$ cat config.mk
export PLATFORM = ihp-sg13g2
export DESIGN_NAME = dcache_wb_flat
export DESIGN_NICKNAME = d
export VERILOG_FILES = /design/src/rtl/dcache_wb_pkg.sv /design/src/rtl/dcache_wb_if.sv /design/src/rtl/dcache_wb_data_array.sv /design/src/rtl/dcache_wb.sv /design/src/flat_wrapper.sv
export SDC_FILE = /design/constraint.sdc
export NUM_CORES = 1
export LEC_CHECK = 0
export BUFFER_PORTS_ARGS = -buffer_cell sg13g2_buf_2
export CAP_MARGIN = 15
export CORE_AREA = 18 18 665 668
export DETAILED_ROUTE_END_ITERATION = 8
export DIE_AREA = 0 0 683 686
export PLACE_DENSITY = 0.42
export SYNTH_ARGS = -nofsm -noshare
export SYNTH_HDL_FRONTEND = slang
export SYNTH_SLANG_ARGS = --single-unit
$ cat constraint.sdc
create_clock -name clk -period 9.4 [get_ports clk]
set_input_delay 1.88 -clock clk [delete_from_list [all_inputs] [get_ports clk]]
set_output_delay 1.88 -clock clk [all_outputs]
set_load 0.05 [all_outputs]
$ cat src/rtl/dcache_wb_pkg.sv
// Shared definitions for the write-back data cache: FSM state encodings and
// a constant-evaluable ceil(log2) used to derive address field widths.
package dcache_wb_pkg;

   localparam logic [2:0] ST_IDLE   = 3'd0;
   localparam logic [2:0] ST_LOOKUP = 3'd1;
   localparam logic [2:0] ST_WB     = 3'd2;
   localparam logic [2:0] ST_FILL   = 3'd3;
   localparam logic [2:0] ST_DONE   = 3'd4;

   function automatic int clog2(input int value);
      int result;
      result = 0;
      while ((1 << result) < value) begin
         result = result + 1;
      end
      return result;
   endfunction

endpackage

$ cat src/rtl/dcache_wb_if.sv
// CPU request/response port plus line-wide memory handshake of the data cache.
// slave = cache view, master = CPU + memory environment view.
interface dcache_wb_if #(
   parameter int ADDR_BITS = 32,
   parameter int DATA_BITS = 32,
   parameter int LINE_SIZE = 128
);
   logic                 req_valid;
   logic                 req_we;
   logic [ADDR_BITS-1:0] req_addr;
   logic [DATA_BITS-1:0] req_wdata;
   logic                 req_ready;
   logic                 rsp_valid;
   logic [DATA_BITS-1:0] rsp_rdata;
   logic                 mem_req;
   logic                 mem_we;
   logic [ADDR_BITS-1:0] mem_addr;
   logic [LINE_SIZE-1:0] mem_wline;
   logic                 mem_ack;
   logic [LINE_SIZE-1:0] mem_rline;

   modport slave (
      input  req_valid, req_we, req_addr, req_wdata, mem_ack, mem_rline,
      output req_ready, rsp_valid, rsp_rdata, mem_req, mem_we, mem_addr, mem_wline
   );

   modport master (
      output req_valid, req_we, req_addr, req_wdata, mem_ack, mem_rline,
      input  req_ready, rsp_valid, rsp_rdata, mem_req, mem_we, mem_addr, mem_wline
   );
endinterface

$ cat src/rtl/dcache_wb_data_array.sv
// Line storage: combinational read port, write port that installs a full line
// and/or merges a single word (both at once for a write-allocate fill).
module dcache_wb_data_array #(
   parameter int LINES     = 4,
   parameter int LINE_SIZE = 128,
   parameter int DATA_BITS = 32,
   parameter int IDX_BITS  = 2,
   parameter int WOFF_BITS = 2
) (
   input  logic                 clk,
   input  logic [IDX_BITS-1:0]  rd_idx,
   output logic [LINE_SIZE-1:0] rd_line,
   input  logic                 wr_en,
   input  logic                 wr_full,
   input  logic                 wr_word_en,
   input  logic [IDX_BITS-1:0]  wr_idx,
   input  logic [WOFF_BITS-1:0] wr_woff,
   input  logic [LINE_SIZE-1:0] wr_line,
   input  logic [DATA_BITS-1:0] wr_word
);
   logic [LINE_SIZE-1:0] lines_r [LINES];
   logic [LINE_SIZE-1:0] base_line_s;
   logic [LINE_SIZE-1:0] next_line_s;

   assign rd_line = lines_r[rd_idx];

   // Merged line: new fill data or current contents, with the word overlay on top.
   always_comb begin
      base_line_s = wr_full ? wr_line : lines_r[wr_idx];
      next_line_s = base_line_s;
      if (wr_word_en) begin
         next_line_s[wr_woff*DATA_BITS +: DATA_BITS] = wr_word;
      end else begin
         next_line_s = base_line_s;
      end
   end

   // Contents are intentionally not reset; valid bits in the tag store guard them.
   always_ff @(posedge clk) begin
      if (wr_en) begin
         lines_r[wr_idx] <= next_line_s;
      end
   end
endmodule

$ cat src/rtl/dcache_wb.sv
// Direct-mapped, write-back, write-allocate data cache with an evict/fill FSM
// driving a line-wide memory handshake. One outstanding request at a time.
module dcache_wb
   import dcache_wb_pkg::*;
#(
   parameter int ADDR_BITS = 32,
   parameter int DATA_BITS = 32,
   parameter int LINES     = 4,
   parameter int LINE_SIZE = 128
) (
   input  logic       clk,
   input  logic       rst,
   dcache_wb_if.slave bus
);
   localparam int WORDS = LINE_SIZE / DATA_BITS;
   localparam int OFF_B = clog2(DATA_BITS / 8);
   localparam int OFF_W = clog2(WORDS);
   localparam int IDX   = clog2(LINES);
   localparam int TAG   = ADDR_BITS - IDX - OFF_W - OFF_B;
   localparam int LOW   = OFF_W + OFF_B;

   logic [2:0]           state_r;
   logic                 req_we_r;
   logic [TAG-1:0]       req_tag_r;
   logic [IDX-1:0]       req_idx_r;
   logic [OFF_W-1:0]     req_woff_r;
   logic [DATA_BITS-1:0] req_wdata_r;
   logic [TAG-1:0]       tags_r [LINES];
   logic [LINES-1:0]     valid_r;
   logic [LINES-1:0]     dirty_r;

   logic                 accept_s;
   logic                 hit_s;
   logic                 fill_done_s;
   logic                 wr_en_s;
   logic [LINE_SIZE-1:0] rd_line_s;
   logic [DATA_BITS-1:0] rd_word_s;
   logic [DATA_BITS-1:0] fill_word_s;

   assign accept_s    = bus.req_valid && bus.req_ready;
   assign hit_s       = valid_r[req_idx_r] && (tags_r[req_idx_r] == req_tag_r);
   assign fill_done_s = (state_r == ST_FILL) && bus.mem_req && bus.mem_ack;
   assign wr_en_s     = fill_done_s || ((state_r == ST_LOOKUP) && hit_s && req_we_r);
   assign rd_word_s   = rd_line_s[req_woff_r*DATA_BITS +: DATA_BITS];
   assign fill_word_s = bus.mem_rline[req_woff_r*DATA_BITS +: DATA_BITS];

   dcache_wb_data_array #(
      .LINES     (LINES),
      .LINE_SIZE (LINE_SIZE),
      .DATA_BITS (DATA_BITS),
      .IDX_BITS  (IDX),
      .WOFF_BITS (OFF_W)
   ) u_data (
      .clk        (clk),
      .rd_idx     (req_idx_r),
      .rd_line    (rd_line_s),
      .wr_en      (wr_en_s),
      .wr_full    (fill_done_s),
      .wr_word_en (req_we_r),
      .wr_idx     (req_idx_r),
      .wr_woff    (req_woff_r),
      .wr_line    (bus.mem_rline),
      .wr_word    (req_wdata_r)
   );

   // Tags only matter once the matching valid bit is set, so they carry no reset.
   always_ff @(posedge clk) begin
      if (fill_done_s) begin
         tags_r[req_idx_r] <= req_tag_r;
      end
   end

   // Control FSM; every CPU- and memory-facing output is registered here.
   always_ff @(posedge clk or posedge rst) begin
      if (rst) begin
         state_r       <= ST_IDLE;
         valid_r       <= '0;
         dirty_r       <= '0;
         req_we_r      <= 1'b0;
         req_tag_r     <= '0;
         req_idx_r     <= '0;
         req_woff_r    <= '0;
         req_wdata_r   <= '0;
         bus.req_ready <= 1'b1;
         bus.rsp_valid <= 1'b0;
         bus.rsp_rdata <= '0;
         bus.mem_req   <= 1'b0;
         bus.mem_we    <= 1'b0;
         bus.mem_addr  <= '0;
         bus.mem_wline <= '0;
      end else begin
         bus.rsp_valid <= 1'b0;
         case (state_r)
            ST_IDLE: begin
               if (accept_s) begin
                  state_r       <= ST_LOOKUP;
                  bus.req_ready <= 1'b0;
                  req_we_r      <= bus.req_we;
                  req_tag_r     <= bus.req_addr[ADDR_BITS-1 -: TAG];
                  req_idx_r     <= bus.req_addr[LOW +: IDX];
                  req_woff_r    <= bus.req_addr[OFF_B +: OFF_W];
                  req_wdata_r   <= bus.req_wdata;
               end
            end
            ST_LOOKUP: begin
               if (hit_s) begin
                  state_r       <= ST_IDLE;
                  bus.req_ready <= 1'b1;
                  bus.rsp_valid <= 1'b1;
                  bus.rsp_rdata <= req_we_r ? '0 : rd_word_s;
                  if (req_we_r) begin
                     dirty_r[req_idx_r] <= 1'b1;
                  end
               end else if (valid_r[req_idx_r] && dirty_r[req_idx_r]) begin
                  state_r       <= ST_WB;
                  bus.mem_req   <= 1'b1;
                  bus.mem_we    <= 1'b1;
                  bus.mem_addr  <= {tags_r[req_idx_r], req_idx_r, {LOW{1'b0}}};
                  bus.mem_wline <= rd_line_s;
               end else begin
                  state_r      <= ST_FILL;
                  bus.mem_req  <= 1'b1;
                  bus.mem_we   <= 1'b0;
                  bus.mem_addr <= {req_tag_r, req_idx_r, {LOW{1'b0}}};
               end
            end
            ST_WB: begin
               if (bus.mem_ack) begin
                  state_r            <= ST_FILL;
                  bus.mem_req        <= 1'b0;
                  dirty_r[req_idx_r] <= 1'b0;
               end
            end
            ST_FILL: begin
               // After a write-back, mem_req idles for one cycle before the fill is issued.
               if (!bus.mem_req) begin
                  bus.mem_req  <= 1'b1;
                  bus.mem_we   <= 1'b0;
                  bus.mem_addr <= {req_tag_r, req_idx_r, {LOW{1'b0}}};
               end else if (bus.mem_ack) begin
                  state_r            <= ST_DONE;
                  bus.mem_req        <= 1'b0;
                  valid_r[req_idx_r] <= 1'b1;
                  dirty_r[req_idx_r] <= req_we_r;
                  bus.rsp_valid      <= 1'b1;
                  bus.rsp_rdata      <= req_we_r ? '0 : fill_word_s;
               end
            end
            ST_DONE: begin
               state_r       <= ST_IDLE;
               bus.req_ready <= 1'b1;
            end
            default: begin
               state_r       <= ST_IDLE;
               bus.req_ready <= 1'b1;
               bus.mem_req   <= 1'b0;
            end
         endcase
      end
   end
endmodule

$ cat src/flat_wrapper.sv
// flat-port wrapper written by rule: the top's interface ports become plain ports
module dcache_wb_flat import dcache_wb_pkg::*;
#(
   parameter int ADDR_BITS = 32,
   parameter int DATA_BITS = 32,
   parameter int LINES     = 4,
   parameter int LINE_SIZE = 128
)
  (clk, rst, bus_req_valid, bus_req_we, bus_req_addr, bus_req_wdata, bus_mem_ack, bus_mem_rline, bus_req_ready, bus_rsp_valid, bus_rsp_rdata, bus_mem_req, bus_mem_we, bus_mem_addr, bus_mem_wline);
  dcache_wb_if #(.ADDR_BITS(ADDR_BITS), .DATA_BITS(DATA_BITS), .LINE_SIZE(LINE_SIZE)) bus_i ();
  input  logic clk;
  input  logic rst;
  input wire logic [$bits(bus_i.req_valid)-1:0] bus_req_valid;
  input wire logic [$bits(bus_i.req_we)-1:0] bus_req_we;
  input wire logic [$bits(bus_i.req_addr)-1:0] bus_req_addr;
  input wire logic [$bits(bus_i.req_wdata)-1:0] bus_req_wdata;
  input wire logic [$bits(bus_i.mem_ack)-1:0] bus_mem_ack;
  input wire logic [$bits(bus_i.mem_rline)-1:0] bus_mem_rline;
  output wire logic [$bits(bus_i.req_ready)-1:0] bus_req_ready;
  output wire logic [$bits(bus_i.rsp_valid)-1:0] bus_rsp_valid;
  output wire logic [$bits(bus_i.rsp_rdata)-1:0] bus_rsp_rdata;
  output wire logic [$bits(bus_i.mem_req)-1:0] bus_mem_req;
  output wire logic [$bits(bus_i.mem_we)-1:0] bus_mem_we;
  output wire logic [$bits(bus_i.mem_addr)-1:0] bus_mem_addr;
  output wire logic [$bits(bus_i.mem_wline)-1:0] bus_mem_wline;
  assign bus_i.req_valid = bus_req_valid;
  assign bus_i.req_we = bus_req_we;
  assign bus_i.req_addr = bus_req_addr;
  assign bus_i.req_wdata = bus_req_wdata;
  assign bus_i.mem_ack = bus_mem_ack;
  assign bus_i.mem_rline = bus_mem_rline;
  assign bus_req_ready = bus_i.req_ready;
  assign bus_rsp_valid = bus_i.rsp_valid;
  assign bus_rsp_rdata = bus_i.rsp_rdata;
  assign bus_mem_req = bus_i.mem_req;
  assign bus_mem_we = bus_i.mem_we;
  assign bus_mem_addr = bus_i.mem_addr;
  assign bus_mem_wline = bus_i.mem_wline;
  dcache_wb #(.ADDR_BITS(ADDR_BITS), .DATA_BITS(DATA_BITS), .LINES(LINES), .LINE_SIZE(LINE_SIZE)) u_core (.clk(clk), .rst(rst), .bus(bus_i));
endmodule
Word-level counts from Yosys, hierarchy flattened
Memories as Yosys holds them, arrays and structs flattened.
Cells that the tools add are included.
- flip-flop bits (word level): 270
- RAM bits: 616
- bits of input ports: 197
- output and inout port bits: 196
- logic and storage cells: 120
- memories kept: 2
- memories (name ; depth ; bits a word ; rd ports ; clocked after memory_dff ; write ports ; line ; source):
    u_core.u_data.lines_r ; 4 ; 128 ; 1 ; 0 ; 1 ; dcache_wb_data_array.sv:21 ; logic [LINE_SIZE-1:0] lines_r [LINES];
    u_core.tags_r ; 4 ; 26 ; 1 ; 0 ; 1 ; dcache_wb.sv:28 ; logic [TAG-1:0] tags_r [LINES];
- $add $sub $neg: 1
- order comparisons: 2
- equal/unequal tests: 13
- shift-type cells: 4
- mux-type cells: 53
- bitwise gates (word level): 7
- reductions and logical operators: 23
- operator list (operator ; number):
    $mux 128 ; 2
    $mux 32 ; 8
    $shiftx 128x8->32 ; 2
    $bwmux 128 ; 1
    $pmux 32 s2 ; 2
    $shift 32x34->128 const A ; 1
    $shiftx 32x34->128 ; 1
    $neg 7->34 ; 1
    $eq 26x26->1 ; 1
    $mux 1 ; 20
    $mux 4 ; 5
    $mux 3 ; 5
    $reduce_and 3->1 ; 5
    $pmux 3 s4 ; 1
    $pmux 4 s3 ; 1
    $logic_and 1x1->1 ; 8
    $ne 2x1->1 const B ; 4
    $ne 2x2->1 const B ; 4
    $or 4x4->4 ; 2
    $reduce_and 4->1 ; 2
    $eq 3x2->1 const B ; 2
    $reduce_and 6->1 ; 1
    $and 4x4->4 ; 1
    $bmux 1 s2 ; 2
    other kinds (17) ; 21

Longest topological paths before layout
Gate-level depths: netlist of run 1.
- depth in word-level cells: 8
- gate-level depth with buffers: 15
- mapped depth without buffers: 7

Hierarchy
Synthesis of run 1 repeated with hierarchy kept, for this count alone.
- cell total of the unflattened synthesis: 4485
- area, all modules: 91670.1 µm²
- modules (own cells, without submodules) (module ; times used ; cells an instance ; area each (µm²) ; seq. area each (µm²)):
    dcache_wb_data_array ; 1 ; 2886 ; 55724.5 ; 25082.3
    dcache_wb ; 1 ; 1599 ; 35945.6 ; 18125.9

Worst setup path after synthesis of run 1
No wires, ideal clock.
- path kind: input -> register
- start point: input bus_mem_ack
- end point: memory u_core.u_data.lines_r[0][21]
- setup time: 0.122 ns
- data arrival time: 2.944 ns
- data required time: 9.278 ns
- path slack: 6.334 ns
- cell stages on the path: 12
- path buffers: 5
- path through: nand2_1 buf_1 or2_1 buf_2 buf_4 buf_4 mux2_1 mux2_1 buf_2 and4_1 a22oi_1 nand2_1
- cells in the longest elaborated chain, start to end: 4
- elaborated cells between the ends (all ways): 7
- classes of those cells: mux: 5; reduce/logical: 2
- ends and longest elaborated chain (what ; line ; source):
    from (decl) ; flat_wrapper.sv:17 ; input wire logic [$bits(bus_i.mem_ack)-1:0] bus_mem_ack;
    $logic_and 1x1->1 * ; dcache_wb.sv:42 ; assign fill_done_s = (state_r == ST_FILL) && bus.mem_req && bus.mem_ack;
    $mux 128 / $logic_or 1x1->1 (equally long branches) ; dcache_wb_data_array.sv:29, dcache_wb.sv:43 ;
    $bwmux 128 / $mux 1 (equally long branches) ; dcache_wb_data_array.sv:32, dcache_wb_data_array.sv:40 ;
    $mux 128 / $mux 1 (equally long branches) ; dcache_wb_data_array.sv:31, dcache_wb_data_array.sv:41 ;
    to (decl) ; dcache_wb_data_array.sv:21 ;
Every way passes the cells marked *; elsewhere a longest branch is shown, timed or not.

Worst setup path in the final report of run 1
- start point: register u_core.req_idx_r[0]
- end point: memory u_core.u_data.lines_r[0][88]
- cells in the longest elaborated chain, start to end: 8
- elaborated cells between the ends (all ways): 14
- classes of those cells: eq/ne: 1; mux: 7; reduce/logical: 4; memory: 2
- ends and longest elaborated chain (what ; line ; source):
    from (decl) ; dcache_wb.sv:25 ; logic [IDX-1:0] req_idx_r;
    from (signal assigned) ; dcache_wb.sv:100 ; req_idx_r <= bus.req_addr[LOW +: IDX];
    $mem_v2 4x26 / $bmux 1 s2 (equally long branches) ; - ;
    $eq 26x26->1 / $mux 1 (equally long branches) ; dcache_wb.sv:41 ; assign hit_s = valid_r[req_idx_r] && (tags_r[req_idx_r] == req_tag_r);
    $logic_and 1x1->1 ; dcache_wb.sv:41 ;
    $logic_and 1x1->1 (2 in series) ; dcache_wb.sv:43 ; assign wr_en_s = fill_done_s || ((state_r == ST_LOOKUP) && hit_s && req_we_r);
    $logic_or 1x1->1 ; dcache_wb.sv:43 ;
    $mux 1 ; dcache_wb_data_array.sv:40 ; if (wr_en) begin
    $mux 1 (implied by the code) ; dcache_wb_data_array.sv:41 ; lines_r[wr_idx] <= next_line_s;
Parallel ways exist; a longest one is shown, timed or not. The select of a mux whose other input is x is not followed.

==> results of run 1 <==
==> synthesized netlist by cell type (all sizes together) (2+ instances only) <==
cell type / number / share of area
a22oi: 351 / 0.037
and3: 301 / 0.037
nand4: 145 / 0.015
buf: 879 / 0.088
or4: 140 / 0.019
nor2b: 5 / 0.00047
a221oi: 112 / 0.016
mux4: 185 / 0.068
nand2: 443 / 0.031
o21ai: 596 / 0.052
nor3: 315 / 0.027
xor2: 2 / 0.00028
dfrbpq: 882 / 0.41
a21o: 37 / 0.0045
and4: 77 / 0.011
nor4: 3 / 0.00042
nand3: 291 / 0.025
and2: 402 / 0.035
xnor2: 24 / 0.0033
or2: 76 / 0.0066
mux2: 410 / 0.071
inv: 154 / 0.0083
nor2: 156 / 0.011
a21oi: 71 / 0.0062
nand2b: 153 / 0.013
==> cell families after synthesis <==
family | Yosys count | synth area share
mux | 595 | 0.139
other cells | 2 | 0.000139
buf+inv | 1033 | 0.0958
simple gates | 2508 | 0.233
flops | 882 | 0.414
xor+xnor | 26 | 0.00362
compound gates | 1167 | 0.115
==> worst max-delay path, stage by stage (launching register included) <==
cell      delay (ps)
dfrbpq_1         340
buf_1            250
buf_1            410
mux2_1           240
or2_1             90
nand3_1           70
a221oi_1        1020
buf_1            400
buf_1            230
nand3_1          370
nor2_1           960
buf_1            520
buf_1            390
o21ai_1          120
==> where the power goes <==
part           total (mW)  switching, mW  internal, mW
logic                8.07           4.92          3.15
clock network        3.27           1.24          2.01
registers            7.87          0.766          7.10
==> area by class of cell <==
| class | instances | area share |
|---|---|---|
| inverter | 154 | 0.00747 |
| sequential | 882 | 0.372 |
| tie | 620 | 0.0388 |
| clock buffer | 130 | 0.0508 |
| timing repair buffer | 1345 | 0.0902 |
| multi-input combinational | 4296 | 0.440 |
| antenna | 1 | 0.0000469 |
==> worst paths after layout <==
| path | cells past startpoint | slack (ps) | end |
|---|---|---|---|
| hold / removal | 2 | 280 | u_core.tags_r[0][16] |
| setup / recovery | 13 | 3820 | u_core.u_data.lines_r[0][88] |
| max in group asynchronous | 7 | 5680 | u_core.bus.mem_wline[55] |
| setup reg to reg | 13 | 3820 | u_core.u_data.lines_r[0][88] |
| hold reg to reg | 2 | 280 | u_core.tags_r[0][16] |
| min in group asynchronous | 3 | 2090 | u_core.bus.rsp_rdata[6] |
==> flip-flops by register name (all words and copies together), names as in the netlist <==
signal,flops
u_core.bus.rsp_rdata,32
u_core.req_idx_r,2
u_core.bus.rsp_valid,1
u_core.dirty_r,4
u_core.bus.mem_req,1
u_core.u_data.lines_r,512
u_core.bus.req_ready,1
u_core.bus.mem_we,1
u_core.bus.mem_wline,128
u_core.bus.mem_addr,28
u_core.req_woff_r,2
u_core.tags_r,104
u_core.req_wdata_r,32
u_core.state_r,3
u_core.valid_r,4
u_core.req_we_r,1
u_core.req_tag_r,26
==> metal layers <==
metal / global-route usage / wire [microns] / part of all wire / vias up
Metal1: - / - / - / 25000
Metal2: 0.229 / 181000 / 0.46 / 26200
Metal3: 0.181 / 187000 / 0.48 / 2052
Metal4: 0.00790 / 21700 / 0.056 / 56
Metal5: 0.000473 / 628 / 0.0016 / -
==> through the flow <==
| stage | power [mW] | util |
|---|---|---|
| final | 19.2 | 0.278 |
| after global routing | 20.1 | 0.278 |
| after CTS | 19.2 | 0.278 |
| after detailed placement | 15.9 | 0.264 |
| after global placement | 15.9 | 0.264 |
| after floorplan | 13.2 | - |
==> flow_summary.ini, run 1 <==
[placed_design]
place_area_sq_mm = 0.110
dp_hpwl_mm = 314
port_buffers = 386
place_ws_ps = 3910
placed_cells = 7297
gp_congestion = 0.513

[timing]
fin_skew_ps = 78.6
drv_slew = 0
worst_pin_slew_ps = 1540
slew_headroom = 0.385
finalCritPeriodShare = 0.594
final-setup-viol-count = 0
fin_ws_ps = 3820
hold_viol_final = 0
rsz0062_at_grt = no
fmaxAchievable_ghz = 0.179
finalCriticalPeriod_ps = 5580
timing.hold.ws_ps = 283
fin_setup_tns_ps = 0
drv_fanout = 1

[worst_setup_path]
crit_type = reg -> reg
r2r-start = u_core.req_idx_r[0]
worst-path-max-fanout = 8
crit_start = u_core.req_idx_r[0]
end_kind = register
required_ps = 9650
cp.arrival_ps = 5830
startpoint_type = register

[global_routing]
grt_pass1_wl_mm = 521
grt-ovfl-total = 0
grt_pass1_vias = 52900
grt_start_max_net_pins = 17
grt_use_total = 0.103
antenna_found_initial = 21

[final_layout]
regArea_sq_mm = 0.0432
layout_common_cells = buf_1, dfrbpq_1, tiehi, o21ai_1, nand2_1
drive_above_1_share = 0.0730
layout.nets = 7624
fill_cells = 28300
layout_commonest_cell = buf_1
final_cell_area_sq_mm = 0.116
finalNonFillerCells = 7428
syn_to_final_growth_pct = 11.2
multiInputGateArea_sq_mm = 0.0511

[power_and_ir_drop]
p_leak_nw = 19400
p_per_area_mw_per_mm2 = 166
peakVddDrop_mv = 3.60

[floorplan]
initial_utilization = 0.250
die_w_microns = 683
nWellTaps = 0
ios = 393
rows = 171
dieArea_sq_mm = 0.469
core_area_sq_mm = 0.418
die_h_microns = 686

[route]
viasPerCell = 7.18
via_count = 53300
dr.pass1.iters = 5
drc = 0
wl_per_cell_microns = 52.6
drt_iter0_drc = 4186
antenna_left = 0
wl_mm = 390

[status]
status = complete, but fails checks
violations = fanout limit

[clocking]
clock-root-buffer = buf_16
worstSkewPairLatency_ps = 450
cts_resized = 0
numCtsBuffers = 128
cts_tree = done
cts.clk_slew.worst_paths_ps = 30
ctsHoldBuffers = 0
cts_setup_buffers = 0
h-tree-depth = 4
cts_num_sinks = 882
clk_path_buf_depth = 3

[flow_run]
maxCapViolations = 0

[logic_synthesis]
synthFlopType = dfrbpq_1
syn_area_sq_mm = 0.104
synthCells = 6213
synth_seq_cells = 882
synth.avg_cell_area_sq_um = 16.8
yosysUniqueCellTypes = 37
ys_seq_area_frac = 0.414
yosysWarningCount = 1

[worst_hold_path]
hp-start = u_core.tags_r[0][16]
hold_class = reg -> reg
Note: power is estimated with default switching activity, not from simulation.
==> run 2, diff against run 1 <==
--- a/config.mk
+++ b/config.mk
@@ -5,12 +5,13 @@
 export SDC_FILE = /design/constraint.sdc
 export NUM_CORES = 1
 export LEC_CHECK = 0
+export ABC_AREA = 1
 export BUFFER_PORTS_ARGS = -buffer_cell sg13g2_buf_2
 export CAP_MARGIN = 15
-export CORE_AREA = 18 18 665 668
+export CORE_AREA = 18 18 611 614
 export DETAILED_ROUTE_END_ITERATION = 8
-export DIE_AREA = 0 0 683 686
-export PLACE_DENSITY = 0.42
+export DIE_AREA = 0 0 629 632
+export PLACE_DENSITY = 0.44
 export SYNTH_ARGS = -nofsm -noshare
 export SYNTH_HDL_FRONTEND = slang
 export SYNTH_SLANG_ARGS = --single-unit
==> constraint.sdc (replaced) <==
create_clock -name clk -period 4.7 [get_ports clk]
set_input_delay 0.94 -clock clk [delete_from_list [all_inputs] [get_ports clk]]
set_output_delay 0.94 -clock clk [all_outputs]
set_load 0.05 [all_outputs]
==> run 2 against run 1 <==
Compared with the run above: the flow still finishes with violations (fanout limit); core utilization is 0.34 points higher; critical path depth is 5 higher; flip-flop and latch count stayed put; setup slack worse by 3100 ps; synthesized cell count is 12% lower; die area is 15% lower; register-to-register slack worse by 3100 ps; synthesized area is 16% lower; clock skew is 54 ps lower; first-iteration DRC count is 30% lower; fmax is 40% higher; largest power group is now registers; highest routed layer unchanged.
==> flow_summary.ini, run 2 <==
[clocking]
cts_resized = 0
clk_path_buf_depth = 3
numCtsBuffers = 128
ctsHoldBuffers = 0
cts_tree = done
h-tree-depth = 4
clock-root-buffer = buf_16
cts_setup_buffers = 0
cts_num_sinks = 882
cts.clk_slew.worst_paths_ps = 30
worstSkewPairLatency_ps = 400

[placed_design]
place_ws_ps = 657
gp_congestion = 0.544
port_buffers = 386
dp_hpwl_mm = 236

[power_and_ir_drop]
p_per_area_mw_per_mm2 = 339
switchingPower_mw = 12.3
clockPowerShare = 0.192
p_leak_nw = 16200
p_int_mw = 21.2
seq_power_share = 0.449
peakVddDrop_mv = 32.7
switching_share = 0.367
p_comb_frac = 0.359
fin_total_pwr_mw = 33.5

[logic_synthesis]
synth_area_leaders = dfrbpq_1, nand2_1, nand2_2, nand4_1, a22oi_1
yosys-top-cells-count = nand2_1, dfrbpq_1, nand2_2
synth_most_common_cell = nand2_1
synth_top_area_cell = dfrbpq_1
synthCells = 5498
synth.avg_cell_area_sq_um = 15.9
ys_seq_area_frac = 0.494
syn_area_sq_mm = 0.0875
synth_top_area_share = 0.494
synthFlopType = dfrbpq_1
yosysWarningCount = 1
yosysUniqueCellTypes = 32
synth_seq_cells = 882

[global_routing]
grt_start_max_net_pins = 17
grt-ovfl-total = 0
grt_pass1_vias = 42800
grt_use_total = 0.0908
grt_pass1_wl_mm = 391
antenna_found_initial = 6

[floorplan]
dieArea_sq_mm = 0.398
core_area_sq_mm = 0.352
die_h_microns = 632
initial_utilization = 0.249
nWellTaps = 0
ios = 393
rows = 157
die_w_microns = 629

[final_layout]
largest_register_ffs = 512
top_regs = u_core.u_data.lines_r: 512 flops, u_core.bus.mem_wline: 128 flops, u_core.tags_r: 104 flops
drive_above_1_share = 0.173
layout.nets = 6905
regMostFlops = u_core.u_data.lines_r
layout_commonest_cell = nand2_1
syn_to_final_growth_pct = 13.0
layout_common_cells = nand2_1, dfrbpq_1, buf_1, tiehi, nand2_2

[worst_setup_path]
cp.arrival_ps = 4260
worst-path-max-fanout = 8
startpoint_type = register
slowest_stage = nand3_1
end_kind = register
crit_type = reg -> reg
crit_buf_inv = 5
slowest_delay_ps = 540
crit_path_frequent_cell = buf_1
required_ps = 4960
crit_chain = buf_1 -> nand2_2 -> buf_1 -> nor2b_1 -> a21oi_2 -> nand3_1 -> nand2_1 -> nor2_2 -> nand3_1 -> nor2_2 -> nand3_1 -> nand2_2 -> buf_1 -> nand3_1 -> buf_1 -> buf_1 -> nand2_2 -> nand2_2
critPathTopFamily = simple AND/OR/NAND/NOR gates

[route]
wl_mm = 287
via_count = 42900
drt_iter0_drc = 2935
antenna_left = 0
viasPerCell = 6.39
drc = 0
dr.pass1.iters = 5
wl_per_cell_microns = 42.8

[timing]
finalCriticalPeriod_ps = 4000
drv_slew = 0
slew_headroom = 0.627
fin_ws_ps = 702
fin_skew_ps = 24.7
finalCritPeriodShare = 0.851
timing.hold.ws_ps = 284
rsz0062_at_grt = no
final-setup-viol-count = 0
drv_fanout = 2
worst_pin_slew_ps = 935
fin_setup_tns_ps = 0
fmaxAchievable_ghz = 0.250
hold_viol_final = 0

[status]
status = complete, but fails checks
violations = fanout limit

[worst_hold_path]
hold_class = reg -> reg

[flow_run]
maxCapViolations = 0
==> run 2: cell count changes after synthesis, sizes merged, moves of 261 or more <==
cell	before	now
and2	402	55
and3	301	21
mux2	410	36
nand2	443	1594
nand4	145	513
nor3	315	54
==> run 2: logic make-up after synthesis <==
family / Yosys count / share of synthesized area
multiplexers: 36 / 0.00747
buffers and inverters: 879 / 0.106
AND/OR/NAND/NOR: 2719 / 0.280
other: 2 / 0.000166
flip-flops: 882 / 0.494
XOR/XNOR: 9 / 0.00149
AO/OA/AOI/OAI: 971 / 0.110
==> run 2: final cells by class <==
class	count	area, sq um
Inverter	189	1070
Clock buffer	131	5900
Timing Repair Buffer	1152	9140
Multi-Input combinational cell	3735	34900
Tie cell	620	4500
Fill cell	24100	253000
Antenna cell	6	32.7
Sequential cell	882	43200
==> run 2: worst paths after layout <==
| path | from | end | slack (ps) | cells after the start |
|---|---|---|---|---|
| max in group asynchronous | rst | u_core.req_woff_r[0] | 2680 | 6 |
| setup reg to reg | u_core.req_idx_r[0] | u_core.u_data.lines_r[1][66] | 700 | 18 |
| hold reg to reg | u_core.tags_r[1][21] | u_core.tags_r[1][21] | 280 | 2 |
| setup / recovery | u_core.req_idx_r[0] | u_core.u_data.lines_r[1][66] | 700 | 18 |
| hold / removal | u_core.tags_r[1][21] | u_core.tags_r[1][21] | 280 | 2 |
| min in group asynchronous | rst | u_core.valid_r[1] | 870 | 2 |
==> run 2: worst reg2reg max path: cells and delay by family (launching register included) <==
| family | cells | stage delay, ps |
|---|---|---|
| flip-flops | 1 | 340 |
| AO/OA/AOI/OAI | 1 | 80 |
| buffers and inverters | 5 | 1310 |
| AND/OR/NAND/NOR | 12 | 2160 |
==> run 2: through the flow <==
step           cell area (sq um)  std cells  utilization
4_1_cts                    98800       6709        0.281
2_1_floorplan              91900       6116            -
3_5_place_dp               92900       6578        0.264
3_3_place_gp               92900       6578        0.264
5_1_grt                    98800       6709        0.281
6_report                   98800       6715        0.281
==> run 2: routing by layer <==
layer   GRT usage  vias up  wire length [microns]
Metal5    0.00227        -                   2500
Metal4    0.00359       90                  14500
Metal3      0.159     1356                 138000
Metal2      0.202    20400                 133000
Metal1          -    21100                      -
==> run 2: power by group through the flow <==
stage                     registers (mW)  clock network (mW)  logic, mW
final                               15.0                6.43       12.0
after CTS                           15.0                6.47       12.0
after detailed placement            15.1                   0       12.0
after floorplan                     15.7                   0       7.04
after global placement              15.1                   0       12.0
after global routing                15.2                6.76       13.2
==> run 3, diff against run 2 <==
--- a/config.mk
+++ b/config.mk
@@ -8,10 +8,11 @@
 export ABC_AREA = 1
 export BUFFER_PORTS_ARGS = -buffer_cell sg13g2_buf_2
 export CAP_MARGIN = 15
-export CORE_AREA = 18 18 611 614
+export CORE_AREA = 18 18 438 441
 export DETAILED_ROUTE_END_ITERATION = 8
-export DIE_AREA = 0 0 629 632
-export PLACE_DENSITY = 0.44
+export DIE_AREA = 0 0 456 459
+export PLACE_DENSITY = 0.75
+export SLEW_MARGIN = 0
 export SYNTH_ARGS = -nofsm -noshare
 export SYNTH_HDL_FRONTEND = slang
 export SYNTH_SLANG_ARGS = --single-unit
==> run 3 against run 2 <==
Compared with the run above: the flow still finishes with violations (fanout limit); die area fell by 47%; count of clock-buffer cells in the layout is 1 lower; non-clock buffer count fell by 24; clock skew fell by 10 ps; wire length decreased by 16%; cell count down 0.46%; fmax up 3.8%; critical endpoint is now u_core.u_data.lines_r[1][36]; largest power group unchanged; highest routed layer unchanged.
==> flow_summary.ini, run 3 (synthesis results as in run 2) <==
[floorplan]
die_w_microns = 456
nWellTaps = 0
dieArea_sq_mm = 0.209
rows = 111
die_h_microns = 459
initial_utilization = 0.497
ios = 393
core_area_sq_mm = 0.176

[flow_run]
maxCapViolations = 0

[clocking]
clock-root-buffer = buf_16
ctsHoldBuffers = 0
cts_tree = done
h-tree-depth = 4
worstSkewPairLatency_ps = 370
cts_setup_buffers = 0
clk_path_buf_depth = 3
cts.clk_slew.worst_paths_ps = 20
cts_num_sinks = 882
cts_resized = 0
numCtsBuffers = 128

[power_and_ir_drop]
fin_total_pwr_mw = 32.7
p_per_area_mw_per_mm2 = 332
peakVddDrop_mv = 8.43
p_leak_nw = 5400

[global_routing]
grt_util_metal3 = 0.232
grt-ovfl-total = 0
use_metal4 = 0.0210
grt_pass1_vias = 42400
grt_pass1_wl_mm = 341
grt_start_max_net_pins = 17
grt_busiest_layer = Metal2
grt_use_total = 0.144
grtUsagemetal2 = 0.323
antenna_found_initial = 2

[route]
wl_mm = 241
wl_per_cell_microns = 36.1
route.metal4.wl_mm = 23.1
dr.pass1.iters = 5
drt_iter0_drc = 4271
drt-metal2-wl_mm = 105
via_count = 44400
antenna_left = 0
drc = 0
viasPerCell = 6.64
wl_metal3_mm = 107

[placed_design]
gp_congestion = 0.648
place_ws_ps = 914
dp_hpwl_mm = 194
port_buffers = 386
place_area_sq_mm = 0.0926

[timing]
drv_fanout = 1
finalCritPeriodShare = 0.819
fin_skew_ps = 14.3
finalCriticalPeriod_ps = 3850
fin_ws_ps = 850
worst_pin_slew_ps = 832
fmaxAchievable_ghz = 0.260
hold_viol_final = 0
drv_slew = 0
final-setup-viol-count = 0
slew_headroom = 0.668
fin_setup_tns_ps = 0
rsz0062_at_grt = no

[final_layout]
post-route-util = 0.560
largest_register_ffs = 512
final_cell_area_sq_mm = 0.0985
fill_cells = 9591
diodes = 0
regMostFlops = u_core.u_data.lines_r
drive_above_1_share = 0.171
regArea_sq_mm = 0.0432
multiInputGateArea_sq_mm = 0.0349
syn_to_final_growth_pct = 12.7
layout_commonest_cell = nand2_1
layout.nets = 6881
layout_common_cells = nand2_1, dfrbpq_1, buf_1, tiehi, nand2_2
top_regs = u_core.u_data.lines_r: 512 flops, u_core.bus.mem_wline: 128 flops, u_core.tags_r: 104 flops

[worst_setup_path]
slowest_delay_ps = 600
slowest_stage = nand3_1
crit_type = reg -> reg
cp.arrival_ps = 4090
startpoint_type = register
worst-path-max-fanout = 8
required_ps = 4940
end_kind = register
crit_chain = buf_1 -> nor2_2 -> buf_1 -> nand2_1 -> nand2_2 -> inv_1 -> nand2b_1 -> nand2_1 -> nand3_1 -> nor2_2 -> nand2_2 -> nor2_2 -> nand3_1 -> nand2_2 -> buf_1 -> nand3_1 -> buf_2 -> buf_2 -> buf_1 -> nand2_1 -> nand2_1

[status]
status = complete, but fails checks
violations = fanout limit

[worst_hold_path]
hold_class = reg -> reg
## run 3: cell count changes in the layout (fill, tap and decap cells not counted), sizes merged
cell,previous run,this run
antennanp,6,0
buf,1283,1258
## run 3: area by class of cell
type | count | area share
Inverter | 189 | 0.0109
Tie cell | 620 | 0.0457
Clock buffer | 130 | 0.0598
Sequential cell | 882 | 0.438
Timing Repair Buffer | 1128 | 0.0905
Multi-Input combinational cell | 3735 | 0.355
## run 3: worst max-delay path: cells and delay by family, from the launching register on
family	cells	cell delay, ps
simple gates	14	1930
buf+inv	7	1430
flops	1	340
## run 3: power by group
| part | total (mW) | internal [mW] | switching [mW] |
|---|---|---|---|
| Clock | 6.26 | 4.01 | 2.25 |
| Sequential | 15.1 | 14.0 | 1.02 |
| Combinational | 11.4 | 3.10 | 8.30 |
| Total | 32.7 | 21.2 | 11.6 |
## run 3: metal layers
metal / vias to the layer above / part of all wire
Metal5: - / 0.023
Metal4: 254 / 0.096
Metal3: 2516 / 0.44
Metal2: 20500 / 0.44
Metal1: 21000 / -
## run 3: final timing paths
path | startpoint | end | slack (ps) | cells after the start
setup / recovery | u_core.req_idx_r[0] | u_core.u_data.lines_r[1][36] | 850 | 21
hold / removal | u_core.u_data.lines_r[3][36] | u_core.u_data.lines_r[3][36] | 280 | 2
setup reg to reg | u_core.req_idx_r[0] | u_core.u_data.lines_r[1][36] | 850 | 21
hold reg to reg | u_core.u_data.lines_r[3][36] | u_core.u_data.lines_r[3][36] | 280 | 2
max in group asynchronous | rst | u_core.bus.mem_wline[123] | 2660 | 6
min in group asynchronous | rst | u_core.bus.mem_wline[30] | 1040 | 3
## run 3: metrics by stage
stage	std cells	hold slack, ps
after floorplan	6116	265
after global placement	6554	275
after detailed placement	6554	279
after CTS	6684	286
after global routing	6684	293
final	6684	285
